### src/rtl/ib_tx_arbiter.sv
// Two-source arbiter for the IB expander's 4-phase byte channel (tx_data / available / ack_n).
// Each accepted valid/ready byte becomes one full exchange; stalled exchanges are aborted by a watchdog.
module ib_tx_arbiter #(
    parameter bit FAIR           = 1'b1,
    parameter int TIMEOUT_CYCLES = 737280,
    parameter int TW             = 20
) (
    input  logic       clk,
    input  logic       rst_n,
    input  logic [7:0] s0_data,
    input  logic       s0_valid,
    output logic       s0_ready,
    input  logic [7:0] s1_data,
    input  logic       s1_valid,
    output logic       s1_ready,
    output logic [7:0] m_data,
    output logic       m_available,
    input  logic       m_ack_n,
    output logic       busy,
    output logic       grant_id,
    output logic       timeout_err,
    output logic [7:0] drop_cnt,
    input  logic       clr_err
);

    typedef enum logic [1:0] {IDLE, PRESENT, RELEASE} state_t;

    localparam logic [TW-1:0] WD_LAST = TW'(TIMEOUT_CYCLES - 1);

    state_t          state_reg, state_next;
    logic [7:0]      m_data_reg, m_data_next;
    logic            m_available_reg, m_available_next;
    logic            grant_id_reg, grant_id_next;
    logic            last_reg, last_next;
    logic [TW-1:0]   wdog_reg, wdog_next;
    logic            timeout_err_reg, timeout_err_next;
    logic [7:0]      drop_cnt_reg, drop_cnt_next;

    logic [1:0]      src_valid;
    logic [7:0]      src_data [2];
    logic [1:0]      src_ready;
    logic            sel;
    logic            can_grant;
    logic            xfer;
    logic            abort;

    assign src_valid   = {s1_valid, s0_valid};
    assign src_data[0] = s0_data;
    assign src_data[1] = s1_data;

    // On contention the fair mode hands the channel to whichever source did not go last.
    always_comb begin
        if (s0_valid && s1_valid) begin
            sel = FAIR ? ~last_reg : 1'b0;
        end else begin
            sel = s1_valid;
        end
    end

    // A stale ack from the previous exchange blocks new grants until the expander releases it.
    assign can_grant = (state_reg == IDLE) && m_ack_n;

    genvar gi;
    generate
        for (gi = 0; gi < 2; gi++) begin : g_ready
            assign src_ready[gi] = can_grant && src_valid[gi] && (sel == 1'(gi));
        end
    endgenerate

    assign s0_ready = src_ready[0];
    assign s1_ready = src_ready[1];
    assign xfer     = |src_ready;

    always_comb begin
        state_next       = state_reg;
        m_data_next      = m_data_reg;
        m_available_next = m_available_reg;
        grant_id_next    = grant_id_reg;
        last_next        = last_reg;
        wdog_next        = wdog_reg;
        abort            = 1'b0;
        case (state_reg)
            IDLE: begin
                if (xfer) begin
                    m_data_next      = src_data[sel];
                    grant_id_next    = sel;
                    last_next        = sel;
                    m_available_next = 1'b1;
                    wdog_next        = '0;
                    state_next       = PRESENT;
                end
            end
            PRESENT: begin
                if (!m_ack_n) begin
                    m_available_next = 1'b0;
                    wdog_next        = '0;
                    state_next       = RELEASE;
                end else if (wdog_reg == WD_LAST) begin
                    m_available_next = 1'b0;
                    wdog_next        = '0;
                    abort            = 1'b1;
                    state_next       = RELEASE;
                end else begin
                    wdog_next = wdog_reg + TW'(1);
                end
            end
            RELEASE: begin
                if (m_ack_n) begin
                    state_next = IDLE;
                end
            end
            default: begin
                state_next       = IDLE;
                m_available_next = 1'b0;
            end
        endcase
    end

    // An abort in the same cycle as a clear leaves exactly one drop recorded.
    always_comb begin
        timeout_err_next = timeout_err_reg;
        drop_cnt_next    = drop_cnt_reg;
        if (abort) begin
            timeout_err_next = 1'b1;
            if (clr_err) begin
                drop_cnt_next = 8'd1;
            end else if (drop_cnt_reg != 8'hFF) begin
                drop_cnt_next = drop_cnt_reg + 8'd1;
            end
        end else if (clr_err) begin
            timeout_err_next = 1'b0;
            drop_cnt_next    = 8'd0;
        end
    end

    always_ff @(posedge clk or negedge rst_n) begin
        if (!rst_n) begin
            state_reg       <= IDLE;
            m_data_reg      <= 8'd0;
            m_available_reg <= 1'b0;
            grant_id_reg    <= 1'b0;
            last_reg        <= 1'b1;
            wdog_reg        <= '0;
            timeout_err_reg <= 1'b0;
            drop_cnt_reg    <= 8'd0;
        end else begin
            state_reg       <= state_next;
            m_data_reg      <= m_data_next;
            m_available_reg <= m_available_next;
            grant_id_reg    <= grant_id_next;
            last_reg        <= last_next;
            wdog_reg        <= wdog_next;
            timeout_err_reg <= timeout_err_next;
            drop_cnt_reg    <= drop_cnt_next;
        end
    end

    assign m_data      = m_data_reg;
    assign m_available = m_available_reg;
    assign grant_id    = grant_id_reg;
    assign timeout_err = timeout_err_reg;
    assign drop_cnt    = drop_cnt_reg;
    assign busy        = (state_reg != IDLE);

endmodule
### config.mk
export PLATFORM = ihp-sg13g2
export DESIGN_NAME = ib_tx_arbiter
export DESIGN_NICKNAME = d
export VERILOG_FILES = /design/src/rtl/ib_tx_arbiter.sv
export SDC_FILE = /design/constraint.sdc
export NUM_CORES = 1
export LEC_CHECK = 0
export BUFFER_PORTS_ARGS = -buffer_cell sg13g2_buf_2
export CAP_MARGIN = 20
export CORE_ASPECT_RATIO = 1.5
export CORE_MARGIN = 20
export CORE_UTILIZATION = 30
export CTS_BUF_LIST = sg13g2_buf_8
export CTS_CLUSTER_DIAMETER = 40
export DETAILED_ROUTE_END_ITERATION = 7
export PLACE_DENSITY = 0.49
export SYNTH_ARGS = -nofsm -noshare
export SYNTH_HDL_FRONTEND = slang
export SYNTH_SLANG_ARGS = --single-unit
### constraint.sdc
create_clock -name clk -period 1.55 [get_ports clk]
set_input_delay 0.2325 -clock clk [delete_from_list [all_inputs] [get_ports clk]]
set_output_delay 0.2325 -clock clk [all_outputs]
set_load 0.05 [all_outputs]
==> results of run 1 <==
[how the worst min path moves through the flow]
stage                       end  cells past startpoint
floorplan           wdog_reg[4]                      1
global placement    wdog_reg[4]                      1
detailed placement  m_available                      2
CTS                 drop_cnt[7]                      2
global route        drop_cnt[7]                      2
finish              drop_cnt[7]                      2
[through the flow]
stage	hold WS, ps	setup WS [ps]	total power, mW
6_report	191	169	3.28
5_1_grt	188	61.1	3.43
4_1_cts	184	168	3.32
3_5_place_dp	289	183	2.58
3_3_place_gp	289	221	2.58
2_1_floorplan	272	193	2.33
[power by group]
part | total, mW | internal (mW) | switching [mW]
combinational | 0.769 | 0.266 | 0.503
clock | 0.736 | 0.438 | 0.298
sequential | 1.78 | 1.71 | 0.0714
total | 3.28 | 2.41 | 0.872
[synthesized netlist by cell type (all sizes together)]
cell / n / area, um2
a21o: 7 / 88.9
or3: 2 / 29.0
buf: 11 / 103
nand2: 15 / 109
nand2b: 2 / 18.1
and4: 4 / 58.1
nor3: 8 / 72.6
mux2: 17 / 308
nand4: 7 / 76.2
and2: 4 / 36.3
nor4: 5 / 65.3
o21ai: 29 / 263
a21oi: 19 / 172
dfrbpq: 42 / 2060
inv: 14 / 76.2
or2: 1 / 10.9
nand3: 22 / 200
a22oi: 5 / 54.2
nor2b: 6 / 54.4
or4: 1 / 14.5
a221oi: 2 / 29.0
and3: 2 / 25.4
nor2: 11 / 79.8
[cells by family (layout without fill, tap and decap cells)]
group,Yosys count,in the layout,synth area share
buf+inv,25,95,0.0449
mux,17,17,0.0771
simple gates,90,90,0.212
compound gates,62,62,0.152
flops,42,42,0.514
[layer usage]
layer   track usage  part of all wire
Metal5            0                 0
Metal4            0             0.017
Metal3       0.0716              0.43
Metal2        0.127              0.55
[placed cells by master (no fill, tap or decap), types with 9 or more instances in the layout]
master     n
o21ai_1   29
buf_8      9
nor2_1    11
nand3_1   22
a21oi_1   19
inv_1     20
mux2_1    17
dfrbpq_1  42
buf_2     43
buf_1     23
nand2_1   15
[final cells by class]
type | instances | area, um2
fillers | 821 | 8100
flip-flops and latches | 42 | 2060
multi-input cells | 169 | 1770
repair buffers | 66 | 557
clock buffers | 9 | 212
inverters | 14 | 76.2
clock inverters | 6 | 32.7
==> impl_metrics.env, run 1 <==
export IMPL_status="complete, no violations"
export IMPL_cts_hold_fix_buffers=0
export IMPL_fin_skew_ps=4.28
export IMPL_die_x_um=134
export IMPL_drv_slew=0
export IMPL_crit_start="wdog_reg[0]"
export IMPL_ant_nets=0
export IMPL_n_tap_cell=0
export IMPL_placed_area_um2=4460
export IMPL_cap_viol_max_count=0
export IMPL_cts_buffer_depth=2
export IMPL_synth_seq_cells=42
export IMPL_min_path_type="in -> reg"
export IMPL_io_buffers=43
export IMPL_first_pass_iters=4
export IMPL_clkTransAtPathRegs_ps=30
export IMPL_crit_end="drop_cnt[5]"
export IMPL_htreeDepth=3
export IMPL_grt_overflow=0
export IMPL_critical_path_required_ps=1610
export IMPL_cts_tree="built"
export IMPL_first_global_vias=1923
export IMPL_insertion_delay_ps=180
export IMPL_ys_warn_count=1
export IMPL_hold_viol=0
export IMPL_syn2layout_area_growth_pct=17.5
export IMPL_syn_inst=236
export IMPL_max_slew_margin=0.875
export IMPL_drc_errors=0
export IMPL_r2r_start="wdog_reg[0]"
export IMPL_crit_buf_inv=1
export IMPL_rsz0062_at_grt="false"
export IMPL_diodes=0
export IMPL_fin_util=0.367
export IMPL_core_rowCount=36
export IMPL_slowest_stage="dfrbpq_1"
export IMPL_fin_nets=324
export IMPL_start_kind="register"
export IMPL_grt_pass1_wl_mm=12.6
export IMPL_cts_inserted_buffers=9
export IMPL_drv_fanout=0
export IMPL_grt_usage=0.0481
export IMPL_grt_max_degree=9
export IMPL_ys_types=26
export IMPL_power_leakage_nw=527
export IMPL_finalNonFillerCells=306
export IMPL_ioPinCount=44
export IMPL_die_h_um=181
export IMPL_max_stage_delay_ps=240
export IMPL_fin_area_um2=4700
export IMPL_crit_type="reg -> reg"
export IMPL_placed_cells=291
export IMPL_drive_gt1_frac=0.183
export IMPL_root_buffer="buf_8"
export IMPL_finalSetupViolCount=0
export IMPL_arrival_ps=1440
export IMPL_syn_area_um2=4000
export IMPL_period_share=0.891
export IMPL_ir_drop_mv=4.46
export IMPL_wl_metal3_mm=3.43
export IMPL_min_from="clr_err"
export IMPL_crit_path_max_fanout=7
export IMPL_routedWlPerCell_um=26.0
export IMPL_cpMostUsedCell="nand3_1"
export IMPL_cp_top_family="simple AND/OR/NAND/NOR gates"
export IMPL_max_clock_freq_ghz=0.724
export IMPL_worst_pin_slew_ps=313
export IMPL_seq_area_frac_synth=0.514
export IMPL_post_cts_repair_setup_buffers=0
export IMPL_route_vias_total=1885
export IMPL_core_area_um2=12800
export IMPL_synth_net_count=258
export IMPL_drtIter0Drc=117
export IMPL_power_per_cell_area_nw_per_um2=699
export IMPL_largest_register_ffs=20
export IMPL_die_area_um2=24400
export IMPL_fin_setup_tns_ps=0
export IMPL_place_congestion=0.547
export IMPL_avgSynthCellArea_um2=17.0
export IMPL_dpl_hpwl_mm=6.11
export IMPL_wirelength_metal2_mm=4.40
export IMPL_route_metal4_wl_um=132
export IMPL_cts_sinks=42
export IMPL_antenna_found_initial=0
export IMPL_cts_resized=0
export IMPL_wl_mm=7.96
export IMPL_crit_chain="nand3_1 -> or3_2 -> nor4_2 -> buf_1 -> nand3_1 -> mux2_1"
export IMPL_cp_depth=6
export IMPL_rr_endpoint="drop_cnt[5]"
export IMPL_crit_path_end_kind="register"
export IMPL_rr_worst_depth=6
export IMPL_vias_per_cell=6.16
export IMPL_fin_crit_ps=1380
export IMPL_start_util=0.313
export IMPL_r2r_setup_slack_ps=170
No activity file was read; power rests on OpenSTA's default activity.
==> run 2: changes to the inputs <==
Settings changed: CORE_UTILIZATION 30 to 46, PLACE_DENSITY 0.49 to 0.7, REMOVE_ABC_BUFFERS set to 1, SLEW_MARGIN set to 40.
==> run 2 against run 1 <==
Effect of this change: final cell count decreased by 0.65%; routed wire length decreased by 10%; critical path depth unchanged; first-iteration DRC count decreased by 11%; non-clock buffer count decreased by 2; design area decreased by 0.19%; combinational power increased by 1%; power decreased by 0.30%; sequential cell count unchanged; die area decreased by 26%; critical endpoint is now drop_cnt[2]; highest routed layer unchanged.
==> impl_metrics.env, run 2 (synthesized netlist as in run 1, its figures left out) <==
export IMPL_p_int_mw=2.42
export IMPL_power_leakage_nw=254
export IMPL_routedWlPerCell_um=23.5
export IMPL_drv_fanout=0
export IMPL_cts_inserted_buffers=9
export IMPL_first_pass_iters=4
export IMPL_syn2layout_area_growth_pct=17.2
export IMPL_min_path_type="in -> reg"
export IMPL_crit_type="reg -> reg"
export IMPL_place_congestion=0.562
export IMPL_r2r_setup_slack_ps=190
export IMPL_drtIter0Drc=104
export IMPL_power_mw=3.27
export IMPL_cap_viol_max_count=0
export IMPL_start_kind="register"
export IMPL_p_sw_uw=859
export IMPL_htreeDepth=3
export IMPL_largest_register_ffs=20
export IMPL_ir_drop_mv=7.59
export IMPL_crit_chain="nand3_1 -> or3_2 -> nor4_2 -> buf_1 -> nor2b_1 -> a221oi_1"
export IMPL_fin_nets=322
export IMPL_root_buffer="buf_8"
export IMPL_die_x_um=116
export IMPL_core_area_um2=8310
export IMPL_power_per_cell_area_nw_per_um2=698
export IMPL_comb_power_share=0.237
export IMPL_pwr_share_seq=0.542
export IMPL_die_h_um=154
export IMPL_crit_path_max_fanout=7
export IMPL_grt_max_degree=9
export IMPL_final_common_cell="buf_2"
export IMPL_max_stage_delay_ps=240
export IMPL_grt_usage=0.0594
export IMPL_first_global_vias=1937
export IMPL_ioPinCount=44
export IMPL_clkTransAtPathRegs_ps=30
export IMPL_post_cts_repair_setup_buffers=0
export IMPL_clockPowerShare=0.221
export IMPL_rsz0062_at_grt="false"
export IMPL_critical_path_required_ps=1590
export IMPL_crit_path_end_kind="register"
export IMPL_wirelength_metal2_mm=4.05
export IMPL_max_clock_freq_ghz=0.735
export IMPL_drv_slew=0
export IMPL_sw_frac_of_total=0.262
export IMPL_arrival_ps=1400
export IMPL_n_tap_cell=0
export IMPL_fin_skew_ps=3.45
export IMPL_ant_nets=0
export IMPL_cts_sinks=42
export IMPL_grt_overflow=0
export IMPL_hold_viol=0
export IMPL_drive_gt1_frac=0.194
export IMPL_dpl_hpwl_mm=5.54
export IMPL_wl_mm=7.14
export IMPL_worst_pin_slew_ps=277
export IMPL_cts_resized=0
export IMPL_cts_buffer_depth=2
export IMPL_fin_util=0.564
export IMPL_antenna_found_initial=0
export IMPL_insertion_delay_ps=170
export IMPL_crit_buf_inv=1
export IMPL_fin_setup_tns_ps=0
export IMPL_max_slew_margin=0.889
export IMPL_vias_per_cell=6.28
export IMPL_cts_hold_fix_buffers=0
export IMPL_status="complete, no violations"
export IMPL_cp_top_family="simple AND/OR/NAND/NOR gates"
export IMPL_layout_common_cells="buf_2 (46), dfrbpq_1 (42), o21ai_1 (29), nand3_1 (22), inv_1 (20)"
export IMPL_core_rowCount=29
export IMPL_drc_errors=0
export IMPL_diodes=0
export IMPL_die_area_um2=17900
export IMPL_finalSetupViolCount=0
export IMPL_io_buffers=43
export IMPL_cts_tree="built"
export IMPL_route_metal4_wl_um=174
export IMPL_start_util=0.481
export IMPL_fin_crit_ps=1360
export IMPL_wl_metal3_mm=2.91
export IMPL_route_vias_total=1910
export IMPL_period_share=0.878
export IMPL_slowest_stage="or3_2"
export IMPL_grt_pass1_wl_mm=11.8
==> run 2: changes by cell type in the layout (fill, tap and decap cells not counted), sizes merged <==
cell,previous run,this run
buf,75,73
==> run 2: power by group through the flow <==
stage	sequential, mW	clock, mW	combinational (mW)
after floorplan	1.99	0	0.316
after global placement	1.78	0	0.780
after detailed placement	1.79	0	0.781
after CTS	1.78	0.740	0.787
after global routing	1.79	0.786	0.839
final	1.78	0.722	0.777
==> run 2: worst paths after layout <==
kind,from,endpoint,cells after the start
max,wdog_reg[0],drop_cnt[2],6
min,clr_err,drop_cnt[4],2
max reg2reg,wdog_reg[0],drop_cnt[2],6
min reg2reg,m_available,m_available,2
max in group asynchronous,rst_n,wdog_reg[16],3
min in group asynchronous,rst_n,state_reg[1],1
==> run 2: through the flow <==
stage               instances  hold WS (ps)  setup WS (ps)  area [um2]
floorplan                 225           272            150        3900
global placement          289           277            279        4450
detailed placement        289           294            223        4450
CTS                       304           204            217        4690
global route              304           206           83.1        4690
finish                    304           213            189        4690
==> run 2: per-layer routing <==
layer | up-vias | part of all wire | track usage
Metal3 | 32 | 0.41 | 0.0865
Metal4 | 0 | 0.024 | 0
Metal1 | 1021 | - | -
Metal5 | - | 0 | 0
Metal2 | 857 | 0.57 | 0.161
==> run 2: final cells by class <==
cell class,instances,area (um2)
inverter,14,76.2
clock inverter,6,32.7
sequential,42,2060
multi-input combinational,169,1770
clock buffer,9,212
fill,444,3620
timing repair buffer,64,548
==> run 3: changes to the inputs <==
Settings changed: ABC_AREA set to 1.
==> run 3 against run 2 <==
Effect of this change: via count decreased by 0.94%; global-route usage is 0.29 points lower; die area down 1.3%; largest power group unchanged; design area decreased by 0.27%; final cell count up 13%; sequential cell count did not move; combinational power up 6.9%; sequential power about the same; largest cell class unchanged; area after synthesis is 1.9% lower.
==> impl_metrics.env, run 3 <==
export IMPL_io_buffers=43
export IMPL_routedWlPerCell_um=19.9
export IMPL_rr_endpoint="drop_cnt[2]"
export IMPL_drv_slew=0
export IMPL_syn_area_um2=3930
export IMPL_period_share=0.914
export IMPL_ys_warn_count=1
export IMPL_syn2layout_area_growth_pct=19.2
export IMPL_root_buffer="buf_8"
export IMPL_first_global_vias=1886
export IMPL_dpl_hpwl_mm=5.43
export IMPL_arrival_ps=1470
export IMPL_critical_path_required_ps=1600
export IMPL_cts_buffer_depth=2
export IMPL_syn_inst=266
export IMPL_drv_fanout=0
export IMPL_power_per_cell_area_nw_per_um2=714
export IMPL_fin_crit_ps=1420
export IMPL_clockPowerShare=0.214
export IMPL_die_h_um=153
export IMPL_first_pass_iters=4
export IMPL_cts_inserted_buffers=9
export IMPL_cts_sinks=42
export IMPL_ant_nets=0
export IMPL_r2r_start="wdog_reg[0]"
export IMPL_finalSetupViolCount=0
export IMPL_grt_pass1_wl_mm=11.2
export IMPL_pwr_share_seq=0.537
export IMPL_sw_frac_of_total=0.280
export IMPL_wl_mm=6.82
export IMPL_start_kind="register"
export IMPL_crit_path_max_fanout=7
export IMPL_seq_area_frac_synth=0.524
export IMPL_ys_types=25
export IMPL_ir_drop_mv=9.20
export IMPL_max_clock_freq_ghz=0.706
export IMPL_layout_common_cells="inv_1 (50), buf_2 (46), dfrbpq_1 (42), nand2_1 (35), nor2_1 (29)"
export IMPL_yosys_top_cells_count="inv_1 (44), dfrbpq_1 (42), nand2_1 (35), nor2_1 (29), a21oi_1 (24)"
export IMPL_drc_errors=0
export IMPL_cts_hold_fix_buffers=0
export IMPL_rr_worst_depth=9
export IMPL_post_synth_top_count_cell="inv_1"
export IMPL_max_slew_margin=0.907
export IMPL_grt_max_degree=9
export IMPL_synthFlopType="dfrbpq_1"
export IMPL_drtIter0Drc=99
export IMPL_grt_overflow=0
export IMPL_post_cts_repair_setup_buffers=0
export IMPL_fin_nets=360
export IMPL_cts_tree="built"
export IMPL_synth_area_leaders="dfrbpq_1 (52%), nand2_1 (6.5%), inv_1 (6.1%)"
export IMPL_ioPinCount=44
export IMPL_clkTransAtPathRegs_ps=30
export IMPL_diodes=0
export IMPL_crit_path_end_kind="register"
export IMPL_start_util=0.478
export IMPL_crit_end="drop_cnt[2]"
export IMPL_hold_viol=0
export IMPL_core_area_um2=8210
export IMPL_place_congestion=0.545
export IMPL_finalNonFillerCells=342
export IMPL_fin_skew_ps=2.56
export IMPL_insertion_delay_ps=170
export IMPL_die_x_um=115
export IMPL_cts_resized=0
export IMPL_antenna_found_initial=0
export IMPL_grt_usage=0.0565
export IMPL_htreeDepth=3
export IMPL_placed_cells=324
export IMPL_route_vias_total=1892
export IMPL_crit_start="wdog_reg[0]"
export IMPL_vias_per_cell=5.53
export IMPL_min_path_type="in -> reg"
export IMPL_worst_pin_slew_ps=233
export IMPL_largest_register_ffs=20
export IMPL_comb_power_share=0.249
export IMPL_status="complete, no violations"
export IMPL_p_int_mw=2.41
export IMPL_power_mw=3.34
export IMPL_r2r_setup_slack_ps=130
export IMPL_drive_gt1_frac=0.222
export IMPL_p_sw_uw=934
export IMPL_n_tap_cell=0
export IMPL_power_leakage_nw=241
export IMPL_rsz0062_at_grt="false"
export IMPL_final_common_cell="inv_1"
export IMPL_cap_viol_max_count=0
export IMPL_synth_top_area_frac=0.524
export IMPL_core_rowCount=29
export IMPL_synth_seq_cells=42
export IMPL_die_area_um2=17700
export IMPL_avgSynthCellArea_um2=14.8
export IMPL_synth_top_cell_by_area="dfrbpq_1"
export IMPL_crit_type="reg -> reg"
run 3: metal layers:
metal	global-route usage	vias up	wire (um)
Metal4	0	0	62
Metal3	0.0821	18	2860
Metal5	0	-	0
Metal2	0.154	832	3900
Metal1	-	1042	-
run 3: worst min-delay path by stage:
stage	start	to	slack (ps)	cells after the start
2_1_floorplan	wdog_reg[17]	wdog_reg[17]	260	2
3_3_place_gp	wdog_reg[8]	wdog_reg[8]	280	2
3_5_place_dp	wdog_reg[8]	wdog_reg[8]	270	2
4_1_cts	clr_err	drop_cnt[7]	240	2
5_1_grt	clr_err	drop_cnt[7]	240	2
6_report	clr_err	drop_cnt[7]	240	2
run 3: power by group through the flow:
stage	Sequential [mW]	Combinational, mW	Clock, mW
after global placement	1.80	0.834	0
after global routing	1.81	0.916	0.777
after detailed placement	1.80	0.842	0
final	1.79	0.831	0.715
after CTS	1.79	0.842	0.737
after floorplan	2.00	0.355	0
run 3: layout make-up:
class                      count  area [um2]
timing repair buffer          65         555
sequential                    42        2060
clock inverter                 6        32.7
clock buffer                   9         212
inverter                      49         279
fill                         471        3530
multi-input combinational    171        1540
run 3: metrics by stage:
step | setup TNS [ps] | instance area, um2 | setup WS [ps] | util | hold WS, ps
detailed placement | 0 | 4410 | 120 | 0.538 | 275
finish | 0 | 4680 | 133 | 0.570 | 240
global placement | 0 | 4410 | 96.4 | 0.538 | 277
CTS | 0 | 4660 | 100 | 0.567 | 237
floorplan | -4490 | 3880 | -294 | - | 262
global route | 0 | 4680 | 1.77 | 0.570 | 240
run 3: critical path: stages, from the launching register on:
cell and delay [ps]:
dfrbpq_1 210, nand3_1 160, nor3_2 130, nand4_1 190, nor4_2 160, nand2_1 130, inv_1 100, nand2_2 120
nand3_1 60, nand2_1 50
run 3: cell families after synthesis:
logic type / after synthesis / synth area share
AOI/OAI and AO/OA: 51 / 0.124
buffers and inverters: 53 / 0.0832
and+or+nand+nor: 120 / 0.268
DFF: 42 / 0.524
